### config.mk
export PLATFORM = asap7
export DESIGN_NAME = bus_arbiter_flat
export DESIGN_NICKNAME = d
export VERILOG_FILES = /design/src/rtl/bus_arbiter_if.sv /design/src/rtl/bus_arbiter.sv /design/src/flat_wrapper.sv
export SDC_FILE = /design/constraint.sdc
export NUM_CORES = 1
export LEC_CHECK = 0
export BUFFER_PORTS_ARGS = -buffer_cell BUFx4_ASAP7_75t_R
export CORE_ASPECT_RATIO = 0.9
export CORE_MARGIN = 3
export CORE_UTILIZATION = 53
export CORNER = TC
export DETAILED_ROUTE_END_ITERATION = 6
export GPL_TIMING_DRIVEN = 0
export PLACE_DENSITY = 0.81
export SETUP_SLACK_MARGIN = 5.0
export SLEW_MARGIN = 40
export SYNTH_ARGS = -nofsm -noshare
export SYNTH_HDL_FRONTEND = slang
export SYNTH_SLANG_ARGS = --single-unit
### constraint.sdc
# times in ps, capacitances in fF
create_clock -name clk -period 290 [get_ports clk]
set_input_delay 14.5 -clock clk [delete_from_list [all_inputs] [get_ports clk]]
set_output_delay 14.5 -clock clk [all_outputs]
set_load 5 [all_outputs]
### src/rtl/bus_arbiter_if.sv
// Datapath bus arbitration signals: driver requests/locks in, one-hot grant and cc-load out.
interface bus_arbiter_if #(
    parameter int NREQ = 4
);
    localparam int IW = (NREQ > 1) ? $clog2(NREQ) : 1;

    logic [NREQ-1:0] req;
    logic [NREQ-1:0] lock;
    logic [NREQ-1:0] cc_upd;
    logic            err_clr;
    logic [NREQ-1:0] gnt;
    logic [IW-1:0]   gnt_idx;
    logic            bus_en;
    logic            ld_cc;
    logic            lock_err;

    modport master (
        output req, lock, cc_upd, err_clr,
        input  gnt, gnt_idx, bus_en, ld_cc, lock_err
    );

    modport slave (
        input  req, lock, cc_upd, err_clr,
        output gnt, gnt_idx, bus_en, ld_cc, lock_err
    );
endinterface

### src/rtl/bus_arbiter.sv
// Single-owner datapath bus arbiter (round-robin or fixed priority) with bounded lock and watchdog.
// Grant one cycle after request; lock holds the owner up to MAX_LOCK cycles; ld_cc is one AND past the registers.
module bus_arbiter #(
    parameter int NREQ     = 4,
    parameter int MAX_LOCK = 15,
    parameter bit RR       = 1'b1
) (
    input  logic           clk,
    input  logic           rst_n,
    bus_arbiter_if.slave   bus
);
    localparam int IW = (NREQ > 1) ? $clog2(NREQ) : 1;

    typedef enum logic [1:0] {
        S_IDLE,
        S_GRANT,
        S_LOCKED
    } state_t;

    state_t          r_state;
    logic [NREQ-1:0] r_gnt;
    logic [IW-1:0]   r_gnt_idx;
    logic [IW-1:0]   r_ptr;
    logic            r_bus_en;
    logic            r_lock_err;
    logic [7:0]      r_hold_cnt;

    logic            w_owner_lock;
    logic            w_hold;
    logic            w_wdog;
    logic            w_found;
    logic [IW-1:0]   w_win;
    logic [IW-1:0]   w_idx;

    // Only the current owner's lock bit matters; everyone else's is ignored.
    assign w_owner_lock = (r_state != S_IDLE) && bus.lock[r_gnt_idx];
    assign w_hold       = w_owner_lock && (r_hold_cnt < 8'(MAX_LOCK));
    assign w_wdog       = w_owner_lock && !w_hold;

    always_comb begin
        w_found = 1'b0;
        w_win   = '0;
        w_idx   = '0;
        for (int k = 0; k < NREQ; k++) begin
            if (RR) w_idx = IW'((int'(r_ptr) + k) % NREQ);
            else    w_idx = IW'(k);
            if (!w_found && bus.req[w_idx]) begin
                w_found = 1'b1;
                w_win   = w_idx;
            end
        end
    end

    always_ff @(posedge clk or negedge rst_n) begin
        if (!rst_n) begin
            r_state    <= S_IDLE;
            r_gnt      <= '0;
            r_gnt_idx  <= '0;
            r_ptr      <= '0;
            r_bus_en   <= 1'b0;
            r_lock_err <= 1'b0;
            r_hold_cnt <= 8'd0;
        end else begin
            if (w_wdog)            r_lock_err <= 1'b1;
            else if (bus.err_clr)  r_lock_err <= 1'b0;

            if (w_hold) begin
                r_state    <= S_LOCKED;
                r_hold_cnt <= r_hold_cnt + 8'd1;
            end else if (w_found) begin
                r_state    <= S_GRANT;
                r_gnt      <= NREQ'(1) << w_win;
                r_gnt_idx  <= w_win;
                r_bus_en   <= 1'b1;
                r_hold_cnt <= 8'd1;
                if (RR) r_ptr <= (w_win == IW'(NREQ - 1)) ? '0 : w_win + IW'(1);
            end else begin
                r_state    <= S_IDLE;
                r_gnt      <= '0;
                r_gnt_idx  <= '0;
                r_bus_en   <= 1'b0;
                r_hold_cnt <= 8'd0;
            end
        end
    end

    assign bus.gnt      = r_gnt;
    assign bus.gnt_idx  = r_gnt_idx;
    assign bus.bus_en   = r_bus_en;
    assign bus.lock_err = r_lock_err;
    // Same-cycle cc_upd so the NZP register captures the bus at the end of this cycle.
    assign bus.ld_cc    = r_bus_en & bus.cc_upd[r_gnt_idx];
endmodule

### src/flat_wrapper.sv
// flat-port wrapper written by rule: the top's interface ports become plain ports
module bus_arbiter_flat 
#(
    parameter int NREQ     = 4,
    parameter int MAX_LOCK = 15,
    parameter bit RR       = 1'b1
)
  (clk, rst_n, bus_req, bus_lock, bus_cc_upd, bus_err_clr, bus_gnt, bus_gnt_idx, bus_bus_en, bus_ld_cc, bus_lock_err);
  bus_arbiter_if #(.NREQ(NREQ)) bus_i ();
  input  logic clk;
  input  logic rst_n;
  input wire logic [$bits(bus_i.req)-1:0] bus_req;
  input wire logic [$bits(bus_i.lock)-1:0] bus_lock;
  input wire logic [$bits(bus_i.cc_upd)-1:0] bus_cc_upd;
  input wire logic [$bits(bus_i.err_clr)-1:0] bus_err_clr;
  output wire logic [$bits(bus_i.gnt)-1:0] bus_gnt;
  output wire logic [$bits(bus_i.gnt_idx)-1:0] bus_gnt_idx;
  output wire logic [$bits(bus_i.bus_en)-1:0] bus_bus_en;
  output wire logic [$bits(bus_i.ld_cc)-1:0] bus_ld_cc;
  output wire logic [$bits(bus_i.lock_err)-1:0] bus_lock_err;
  assign bus_i.req = bus_req;
  assign bus_i.lock = bus_lock;
  assign bus_i.cc_upd = bus_cc_upd;
  assign bus_i.err_clr = bus_err_clr;
  assign bus_gnt = bus_i.gnt;
  assign bus_gnt_idx = bus_i.gnt_idx;
  assign bus_bus_en = bus_i.bus_en;
  assign bus_ld_cc = bus_i.ld_cc;
  assign bus_lock_err = bus_i.lock_err;
  bus_arbiter #(.NREQ(NREQ), .MAX_LOCK(MAX_LOCK), .RR(RR)) u_core (.clk(clk), .rst_n(rst_n), .bus(bus_i));
endmodule
==> flow_summary.json, run 1 <==
{
  "status": "finished, final reports clean",
  "multi_input_area_um2": 6.08,
  "detail_route.iter0.violations": 13,
  "yosysWarningCount": 1,
  "num_vias": 1013,
  "critPathTopFamily": "flip-flops",
  "port-buffer-count": 23,
  "tightest_slew_ps": 73.9,
  "cells_on_worst_reg2reg_path": 6,
  "firstDrtPassIters": 3,
  "endpoint_kind": "output port",
  "cts.repair.resized": 0,
  "final_nets": 154,
  "power.density_cell_area_nw_per_um2": 21400,
  "synth_top_cell_area_share_pct": 46.2,
  "synth_comb_area_leader": "compound AO/OA/AOI/OAI gates",
  "number_of_global_route_vias_before_repair": 943,
  "timing.critical_path.from_type": "flip-flop",
  "power_switching_share_pct": 42.3,
  "setup_violations": 0,
  "post_place_setup_slack_ps": 40.8,
  "cp_num_buf_inv": 1,
  "relSlewSlack_pct": 76.9,
  "final.period_utilization_pct": 95.2,
  "synth-seq-cells": 16,
  "synthXorXnorAreaFrac_pct": 1.22,
  "final.setup.tns_ps": 0,
  "timing.final.max_slew_violations": 0,
  "clkLatencyLatePin_ps": 43,
  "power.net_switching_w": 0.000161,
  "synthTopCellsByCount": "DFFASRHQNx1_ASAP7_75t_R (16), INVx1_ASAP7_75t_R (13), AO21x1_ASAP7_75t_R (11), AND2x2_ASAP7_75t_R (7), AND3x1_ASAP7_75t_R (6)",
  "gp_congestion": 0.478,
  "dp_hpwl_um": 242,
  "final_cell_area_um2": 17.7,
  "final_layout_size_suffix_gt1_share_pct": 40.6,
  "placedInstanceArea_um2": 17.1,
  "drt-wirelength-per-cell_um": 1.71,
  "synth_compound_area_share_pct": 29.3,
  "asyncSetResetFlopFracSynth_pct": 100,
  "power.share.clock_pct": 11.1,
  "m2_routed_length_um": 109,
  "cts-buffers-inserted": 3,
  "detail-route-antenna-nets": 0,
  "chipWidth_um": 11.2,
  "finalCriticalPeriod_ps": 276,
  "highest-signal-layer": "M5",
  "synth_cell_types": 23,
  "synth-main-ff-cell": "DFFASRHQNx1_ASAP7_75t_R",
  "flow.area_growth_from_synthesis_pct": 35.2,
  "clock_path_buffers": 2,
  "synthesis.area_um2": 13.1,
  "top_level_ports": 24,
  "totalPowerFinal_w": 0.000380,
  "sequential_to_total_area_share_from_yosys_stat_pct": 46.2,
  "dr_wl_m4_um": 48,
  "seq_power_share_pct": 30.7,
  "cts.sinks": 16,
  "drc": 0,
  "grtUsageTotal_pct": 3.00,
  "grt_overflow": 0,
  "synth_simple_gate_area_share_pct": 15.8,
  "internal_power_w": 0.000219,
  "timing.clock.skew_ps": 3.49,
  "critPathArrivalTime_ps": 261,
  "clk_pin_slew_worst_paths_ps": 28,
  "cp_max_fo": 5,
  "fmaxAchievable_ghz": 3.62,
  "cts_tree": "done",
  "pwr-share-comb_pct": 58.2,
  "cts-root-buf": "BUFx2_ASAP7_75t_R",
  "post_cts.repair.setup_buffers": 0,
  "report.final.hold_viol_count": 0,
  "setup_slack_ps": 14.0,
  "routed_via_density": 5.96,
  "worst_hold_path_type": "input port to asynchronous set/reset pin",
  "static-leakage-power_nw": 12.5,
  "irDropWorstVdd_mv": 9.92,
  "critPathKind": "flip-flop to output port",
  "die_h_um": 10.7,
  "postSynthCellCount": 92,
  "timing.critical_path.required_ps": 276,
  "fillerInstances": 107,
  "initial_core_util_pct": 58.6,
  "dominant_cell_type_by_area_after_synthesis": "DFFASRHQNx1_ASAP7_75t_R",
  "crit_chain": "AND2x2 -> AO21x1 -> OR2x2 -> OA211x2 -> BUFx4",
  "critPathMaxStageDelay_ps": 77,
  "htreeDepth": 1,
  "cts_hold_repair.buffers": 4,
  "totalWireLength_um": 290,
  "m3RoutedLength_um": 112,
  "yosys.cell_count.top_type": "DFFASRHQNx1_ASAP7_75t_R",
  "core_area_um2": 22.4,
  "cp_slowest_cell": "DFFASRHQNx1_ASAP7_75t_R",
  "timing.critical_path.depth": 5,
  "grt_max_degree": 17,
  "synth.top_cells.by_area": "DFFASRHQNx1_ASAP7_75t_R (46%), AO21x1_ASAP7_75t_R (7.3%), AND2x2_ASAP7_75t_R (4.7%), OAI21x1_ASAP7_75t_R (4.4%), INVx1_ASAP7_75t_R (4.3%)",
  "cap_viol_max_count": 0,
  "avgSynthCellArea_um2": 0.143,
  "placement_rows": 16,
  "grt_pass1_wl_um": 455,
  "floorplan.die_area_um2": 121,
  "ff_latch_area_um2": 6.07,
  "antenna_cells": 0,
  "synth_fa_ha_area_share_pct": 0,
  "unrepaired_setup_endpoints_after_global_routing": "false"
}
==> worst reg2reg max path, stage delays in order, from the launching register on <==
cell,delay (ps)
DFFASRHQNx1_ASAP7_75t_R,78
OR3x1_ASAP7_75t_R,44
OR2x2_ASAP7_75t_R,28
BUFx6f_ASAP7_75t_R,22
INVx5_ASAP7_75t_R,10
OAI21x1_ASAP7_75t_R,27
OAI22x1_ASAP7_75t_R,23
==> metal layers <==
metal / track usage, % / vias up
M7: 0 / -
M3: 4.55 / 76
M2: 6.82 / 536
M1: - / 390
M5: 1.60 / 0
M6: 0 / 0
M4: 1.99 / 11
==> cells by family after synthesis <==
kind of cell | count (synthesis)
simple gates | 23
buf+inv | 17
compound gates | 34
xor+xnor | 1
other cells | 1
flops | 16
==> through the flow <==
step / std cells / utilization [%] / hold slack, ps
4_1_cts: 170 / 79.2 / 9.24
5_1_grt: 170 / 79.2 / 9.17
2_1_floorplan: 107 / - / -6.66
3_3_place_gp: 162 / 76.2 / 22.2
6_report: 170 / 79.2 / 9.83
3_5_place_dp: 162 / 76.2 / 22.1
==> layout by cell type, fill, tap and decap left out, types with 2 or more instances in the layout <==
cell,n
AO21x1_ASAP7_75t_R,11
BUFx2_ASAP7_75t_R,7
TIEHIx1_ASAP7_75t_R,16
INVx2_ASAP7_75t_R,2
OA211x2_ASAP7_75t_R,4
AO221x1_ASAP7_75t_R,3
AND2x2_ASAP7_75t_R,7
DFFASRHQNx1_ASAP7_75t_R,16
OR2x2_ASAP7_75t_R,5
OA21x2_ASAP7_75t_R,2
OAI21x1_ASAP7_75t_R,5
BUFx4_ASAP7_75t_R,23
AOI21x1_ASAP7_75t_R,4
AND3x1_ASAP7_75t_R,6
OR3x1_ASAP7_75t_R,2
OAI22x1_ASAP7_75t_R,3
INVx1_ASAP7_75t_R,13
==> power by group through the flow <==
| stage | Combinational, W | Clock, W | Sequential [W] |
|---|---|---|---|
| after floorplan | 0.000172 | 0 | 0.000116 |
| after global placement | 0.000219 | 0 | 0.000118 |
| after detailed placement | 0.000221 | 0 | 0.000119 |
| after CTS | 0.000223 | 0.0000428 | 0.000117 |
| after global routing | 0.000233 | 0.0000449 | 0.000118 |
| final | 0.000221 | 0.0000421 | 0.000117 |
==> state kept, by name (all words and copies together) (netlist names) <==
| register | cells |
|---|---|
| u_core.bus.bus_en | 1 |
| u_core.r_state | 2 |
| u_core.r_ptr | 2 |
| u_core.bus.gnt_idx | 2 |
| u_core.bus.lock_err | 1 |
| u_core.r_hold_cnt | 4 |
| u_core.bus.gnt | 4 |
==> final timing paths <==
path / start / end / slack, ps
min: rst_n / u_core.bus.bus_en / 10
max in group asynchronous: rst_n / u_core.r_state[1] / 259
min in group clk: bus_err_clr / u_core.bus.lock_err / 11
max: u_core.bus.gnt_idx[0] / bus_ld_cc / 14
min reg2reg: u_core.bus.lock_err / u_core.bus.lock_err / 56
max reg2reg: u_core.r_hold_cnt[0] / u_core.bus.gnt[0] / 39
==> cell type report <==
type,instances,area share [%]
buffer,1,0.822
clock buffer,4,2.22
inverter,16,4.44
multi-input combinational,58,34.3
sequential,16,34.2
tap,32,5.26
tie,16,3.94
timing repair buffer,27,14.9
Note: power is estimated with default switching activity, not from simulation.
==> inputs of run 2 (changes only) <==
- ABC_AREA: default -> 1
- CORE_MARGIN: 3 -> 1
- CORE_UTILIZATION: 53 -> 55
- CTS_CLUSTER_DIAMETER: default -> 40
==> flow_summary.json, run 2 <==
{
  "final_nets": 190,
  "totalWireLength_um": 296,
  "critPathKind": "flip-flop to flip-flop",
  "yosysWarningCount": 1,
  "firstDrtPassIters": 2,
  "critPathMaxStageDelay_ps": 69,
  "finalCriticalPeriod_ps": 294,
  "asyncSetResetFlopFracSynth_pct": 100,
  "unrepaired_setup_endpoints_after_global_routing": "true",
  "synth.top_cells.by_area": "DFFASRHQNx1_ASAP7_75t_R (37%), OAI21x1_ASAP7_75t_R (8.6%), NAND2x1_ASAP7_75t_R (7.5%), OA21x2_ASAP7_75t_R (5.6%), INVx1_ASAP7_75t_R (5.1%)",
  "placed_cell_count": 196,
  "synthTopCellsByCount": "INVx1_ASAP7_75t_R (19), DFFASRHQNx1_ASAP7_75t_R (16), NAND2x1_ASAP7_75t_R (14), OAI21x1_ASAP7_75t_R (12)",
  "grtUsageTotal_pct": 7.21,
  "irDropWorstVdd_mv": 15.6,
  "initial_core_util_pct": 59.4,
  "flow.area_growth_from_synthesis_pct": 34.4,
  "rr_endpoint": "u_core.bus.gnt[1]",
  "layout_commonest_cell": "BUFx4_ASAP7_75t_R",
  "setup_violations": 4,
  "crit_chain": "BUFx12 -> AND2x4 -> OAI21x1 -> NAND3x1 -> NAND2x1 -> INVx1 -> AOI21x1 -> NAND2x1 -> OAI22x1",
  "num_vias": 1177,
  "most_frequent_cells_in_the_layout": "BUFx4_ASAP7_75t_R (23), INVx1_ASAP7_75t_R (18), DFFASRHQNx1_ASAP7_75t_R (16), TIEHIx1_ASAP7_75t_R (16), OAI21x1_ASAP7_75t_R (12)",
  "post_place_setup_slack_ps": -20.7,
  "synth_cell_types": 26,
  "pwr-share-comb_pct": 76.5,
  "sequential_to_total_area_share_from_yosys_stat_pct": 37.1,
  "m3RoutedLength_um": 138,
  "number_of_standard_cells_in_the_final_layout_excluding_fillers": 209,
  "synth_top_cell_area_share_pct": 37.1,
  "cts-buffers-inserted": 3,
  "htreeDepth": 1,
  "cap_viol_max_count": 0,
  "final.setup.tns_ps": -6.84,
  "top_level_ports": 24,
  "worst_hold_path_type": "input port to asynchronous set/reset pin",
  "cts_tree": "done",
  "routed_via_density": 5.63,
  "timing.critical_path.required_ps": 313,
  "status": "complete, but fails checks",
  "cells_on_worst_reg2reg_path": 9,
  "cts.sinks": 16,
  "final.period_utilization_pct": 101,
  "synth-main-ff-cell": "DFFASRHQNx1_ASAP7_75t_R",
  "drt-wirelength-per-cell_um": 1.42,
  "fillerInstances": 128,
  "placement_rows": 18,
  "timing.critical_path.from_type": "flip-flop",
  "timing.clock.skew_ps": 3.29,
  "fin_hold_ws_ps": 9.20,
  "antenna_cells": 0,
  "clkLatencyLatePin_ps": 42,
  "seq_power_share_pct": 18.9,
  "critPathArrivalTime_ps": 317,
  "dominant_cell_type_by_area_after_synthesis": "DFFASRHQNx1_ASAP7_75t_R",
  "yosys.cell_count.top_type": "INVx1_ASAP7_75t_R",
  "m2_routed_length_um": 118,
  "power.share.clock_pct": 4.5,
  "report.final.hold_viol_count": 0,
  "relSlewSlack_pct": 78.2,
  "grt_max_degree": 17,
  "grt_pass1_wl_um": 507,
  "dr_wl_m4_um": 29,
  "power_switching_share_pct": 48.6,
  "chipWidth_um": 7.75,
  "fmaxAchievable_ghz": 3.41,
  "internal_power_w": 0.000329,
  "worstSetupStartpoint": "u_core.r_ptr[0]",
  "reg2reg_from": "u_core.r_ptr[0]",
  "avgSynthCellArea_um2": 0.134,
  "cp_slowest_cell": "DFFASRHQNx1_ASAP7_75t_R",
  "port-buffer-count": 23,
  "synth-seq-cells": 16,
  "timing.final.max_slew_violations": 0,
  "violations_in_the_final_reports": "negative setup slack",
  "crit_top_cell": "NAND2x1_ASAP7_75t_R",
  "floorplan.die_area_um2": 55.6,
  "core_area_um2": 27.6,
  "endpoint_kind": "flip-flop",
  "cp_max_fo": 8,
  "register_to_register_setup_slack_ps": -4,
  "gp_congestion": 0.500,
  "number_of_global_route_vias_before_repair": 1144,
  "final_layout_size_suffix_gt1_share_pct": 42.8,
  "drc": 0,
  "ff_latch_area_um2": 6.07,
  "cts-root-buf": "BUFx2_ASAP7_75t_R",
  "multi_input_area_um2": 9.03,
  "clk_pin_slew_worst_paths_ps": 26,
  "postSynthCellCount": 122,
  "clock_path_buffers": 2,
  "detail_route.iter0.violations": 20,
  "static-leakage-power_nw": 15.9,
  "power.net_switching_w": 0.000310,
  "die_h_um": 7.17,
  "detail-route-antenna-nets": 0,
  "power.density_cell_area_nw_per_um2": 29100,
  "tightest_slew_ps": 69.7,
  "grt_overflow": 0,
  "setup_slack_ps": -3.51,
  "dp_hpwl_um": 232,
  "synthesis.area_um2": 16.4
}
[run 2: kinds of logic (layout without fill, tap and decap cells)]
logic type | Yosys count | after routing | synth area share, %
xor gates and xnor gates | 2 | 2 | 2.05
AOI/OAI and AO/OA | 33 | 33 | 22.4
other | 1 | 16 | 0.267
buffers and inverters | 26 | 62 | 10.7
and+or+nand+nor | 44 | 44 | 27.5
DFF | 16 | 16 | 37.1
[run 2: repair_timing]
item / in CTS / in global routing
hold endpoints to repair: 17 / 0
hold buffers: 3 / 0
endpoints found under the setup margin: 8 / 8
pin swaps: 14 / 6
resized for setup: 11 / 1
setup buffers: 5 / 2
cloned: 0 / 0
[run 2: power groups by stage]
stage	sequential [W]	clock [W]	combinational (W)
global route	0.000122	0.0000314	0.000510
detailed placement	0.000125	0	0.000441
CTS	0.000122	0.0000295	0.000481
global placement	0.000124	0	0.000436
finish	0.000121	0.0000289	0.000489
floorplan	0.000123	0	0.000380
[run 2: per-stage QoR]
stage	utilization [%]	total power, W	area [µm²]
2_1_floorplan	-	0.000504	17.0
3_3_place_gp	74.1	0.000560	20.4
3_5_place_dp	74.1	0.000567	20.4
4_1_cts	78.9	0.000632	21.8
5_1_grt	79.8	0.000664	22.0
6_report	79.8	0.000639	22.0
[run 2: final cells by class]
| type | count | share of cell area, % |
|---|---|---|
| Tap cell | 36 | 4.77 |
| Buffer | 3 | 2.92 |
| Tie cell | 16 | 3.18 |
| Sequential cell | 16 | 27.6 |
| Inverter | 23 | 5.04 |
| Timing Repair Buffer | 33 | 14.5 |
| Multi-Input combinational cell | 79 | 41.0 |
| Clock buffer | 3 | 0.995 |
[run 2: per-layer routing]
layer | global-route usage (%) | vias to the layer above | share of wire, %
M6 | 0 | 0 | 0
M2 | 16.8 | 636 | 40
M1 | - | 469 | -
M7 | 0 | - | 0
M5 | 1.48 | 0 | 3.0
M3 | 14.3 | 62 | 47
M4 | 2.65 | 10 | 9.8
[run 2: worst max-delay path: cells and delay by family (launching register included)]
kind / cells / cell delay (ps)
buf+inv: 2 / 50
simple gates: 4 / 83
flops: 1 / 69
compound gates: 3 / 68
[run 2: how the worst max path moves through the flow]
stage	to	slack, ps	cells after the start
after floorplan	u_core.bus.gnt[2]	6	10
after global routing	u_core.bus.gnt[1]	-13	10
after detailed placement	u_core.bus.gnt[2]	-21	10
final	u_core.bus.gnt[1]	-4	9
after CTS	u_core.r_ptr[1]	2	9
after global placement	u_core.bus.gnt[2]	-14	10
==> inputs of run 3 (changes only) <==
- CTS_BUF_LIST: default -> BUFx8_ASAP7_75t_R
==> flow_summary.json, run 3 (same netlist as run 2, synthesis figures left out) <==
{
  "final_layout_size_suffix_gt1_share_pct": 41.5,
  "timing.final.max_slew_violations": 0,
  "placed_cell_count": 196,
  "setup_slack_ps": -0.0556,
  "groute.layer.m4.usage_pct": 2.65,
  "die_h_um": 7.17,
  "globalRoute.busiestLayer": "M2",
  "num_vias": 1155,
  "grt_max_degree": 17,
  "core_area_um2": 27.6,
  "final.period_utilization_pct": 100,
  "antenna_cells": 0,
  "report.final.hold_viol_count": 0,
  "cts-buffers-inserted": 3,
  "cts-root-buf": "BUFx8_ASAP7_75t_R",
  "clkLatencyLatePin_ps": 43,
  "grt_overflow": 0,
  "routed_via_density": 5.58,
  "critPathTopFamily": "simple AND/OR/NAND/NOR gates",
  "chipWidth_um": 7.75,
  "worst_hold_path_type": "input port to flip-flop",
  "seq_power_share_pct": 18.5,
  "critPathArrivalTime_ps": 317,
  "post_place_setup_slack_ps": -20.7,
  "power_switching_share_pct": 46.9,
  "fillerInstances": 130,
  "crit_top_cell": "OAI21x1_ASAP7_75t_R",
  "floorplan.die_area_um2": 55.6,
  "number_of_global_route_vias_before_repair": 1139,
  "irDropWorstVdd_mv": 16.5,
  "layout_commonest_cell": "BUFx4_ASAP7_75t_R",
  "cts.sinks": 16,
  "grt_pass1_wl_um": 512,
  "top_level_ports": 24,
  "cap_viol_max_count": 0,
  "cp_num_buf_inv": 2,
  "internal_power_w": 0.000351,
  "unrepaired_setup_endpoints_after_global_routing": "true",
  "placement_rows": 18,
  "cp_slowest_cell": "DFFASRHQNx1_ASAP7_75t_R",
  "gp_congestion": 0.500,
  "status": "complete, but fails checks",
  "drt-wirelength-per-cell_um": 1.45,
  "most_frequent_cells_in_the_layout": "BUFx4_ASAP7_75t_R (23), INVx1_ASAP7_75t_R (18), DFFASRHQNx1_ASAP7_75t_R (16), TIEHIx1_ASAP7_75t_R (16), OAI21x1_ASAP7_75t_R (12)",
  "critPathKind": "flip-flop to flip-flop",
  "totalWireLength_um": 301,
  "dp_hpwl_um": 232,
  "cts_tree": "done",
  "crit_chain": "BUFx12 -> AND2x4 -> OAI21x1 -> NAND3x1 -> NAND2x1 -> BUFx3 -> OAI21x1 -> NOR2x1 -> AO21x1",
  "number_of_standard_cells_in_the_final_layout_excluding_fillers": 207,
  "pwr-share-comb_pct": 73.4,
  "cp_max_fo": 8,
  "timing.clock.skew_ps": 1.30,
  "relSlewSlack_pct": 77.9,
  "clock_path_buffers": 2,
  "firstDrtPassIters": 2,
  "violations_in_the_final_reports": "negative setup slack",
  "drc": 0,
  "static-leakage-power_nw": 16.2,
  "critPathMaxStageDelay_ps": 65,
  "grtUsageTotal_pct": 7.38,
  "final_nets": 188,
  "endpoint_kind": "flip-flop",
  "grt.m3_usage_pct": 14.9,
  "htreeDepth": 1,
  "power.net_switching_w": 0.000310,
  "fmaxAchievable_ghz": 3.45,
  "flow.area_growth_from_synthesis_pct": 34.9,
  "power.share.clock_pct": 8.2,
  "finalCriticalPeriod_ps": 290,
  "clk_pin_slew_worst_paths_ps": 12,
  "tightest_slew_ps": 70.6,
  "detail_route.iter0.violations": 40,
  "setup_violations": 1,
  "initial_core_util_pct": 59.4,
  "detail-route-antenna-nets": 0,
  "port-buffer-count": 23,
  "grt_use_m2_pct": 16.8,
  "timing.critical_path.from_type": "flip-flop",
  "timing.critical_path.required_ps": 317,
  "fin_hold_ws_ps": 1.71,
  "final_cell_area_um2": 22.1,
  "power.density_cell_area_nw_per_um2": 30000,
  "placedInstanceArea_um2": 20.4
}
==> run 3: path summary, 6_finish.rpt <==
path | start | endpoint | slack (ps) | depth (start not counted)
min in group asynchronous | rst_n | u_core.bus.lock_err | 14 | 3
worst min-delay path | bus_err_clr | u_core.bus.lock_err | 2 | 3
worst min register to register | u_core.bus.gnt[0] | u_core.bus.gnt[0] | 58 | 1
max in group asynchronous | rst_n | u_core.r_ptr[1] | 257 | 3
worst max register to register | u_core.r_ptr[0] | u_core.bus.gnt[3] | -0.06 | 9
worst max-delay path | u_core.r_ptr[0] | u_core.bus.gnt[3] | -0.06 | 9
==> run 3: what timing repair did <==
item	in CTS	in global routing
gates resized for setup	9	2
setup endpoints to repair	7	8
hold buffers	2	0
pin swaps	10	7
setup buffers	5	1
hold endpoints to repair	16	0
gates cloned	0	0
==> run 3: cell type report <==
cell class              count  area [µm²]  area share [%]
tie cells                  16       0.700            3.17
inverters                  23        1.11            5.02
repair buffers             31        3.02            13.7
flip-flops and latches     16        6.07            27.5
well taps                  36        1.05            4.76
plain buffers               3       0.642            2.91
clock buffers               3       0.525            2.38
multi-input cells          79        8.97            40.6
==> run 3: metal layers <==
metal	vias up	wire, µm	part of all wire, %
M3	62	146	49
M5	0	8	2.7
M7	-	0	0
M1	465	-	-
M4	10	32	11
M2	618	112	37
M6	0	0	0
==> run 3: through the flow <==
step	utilization (%)	power (W)	setup TNS, ps
floorplan	-	0.000504	0
detailed placement	74.1	0.000567	-70.1
global route	80.1	0.000686	-45.5
CTS	79.4	0.000655	0
finish	80.1	0.000661	-0.0556
global placement	74.1	0.000560	-39.7
==> run 3: power groups by stage <==
stage / clock network [W] / logic, W / registers, W
floorplan: 0 / 0.000380 / 0.000123
global placement: 0 / 0.000436 / 0.000124
detailed placement: 0 / 0.000441 / 0.000125
CTS: 0.0000548 / 0.000478 / 0.000122
global route: 0.0000571 / 0.000506 / 0.000123
finish: 0.0000541 / 0.000485 / 0.000122
==> run 3: worst register-to-register path, delay by kind of cell (launching register included) <==
family	cells	stage delay, ps
buffers and inverters	2	57
AOI/OAI and AO/OA	3	66
and+or+nand+nor	4	86
DFF	1	65
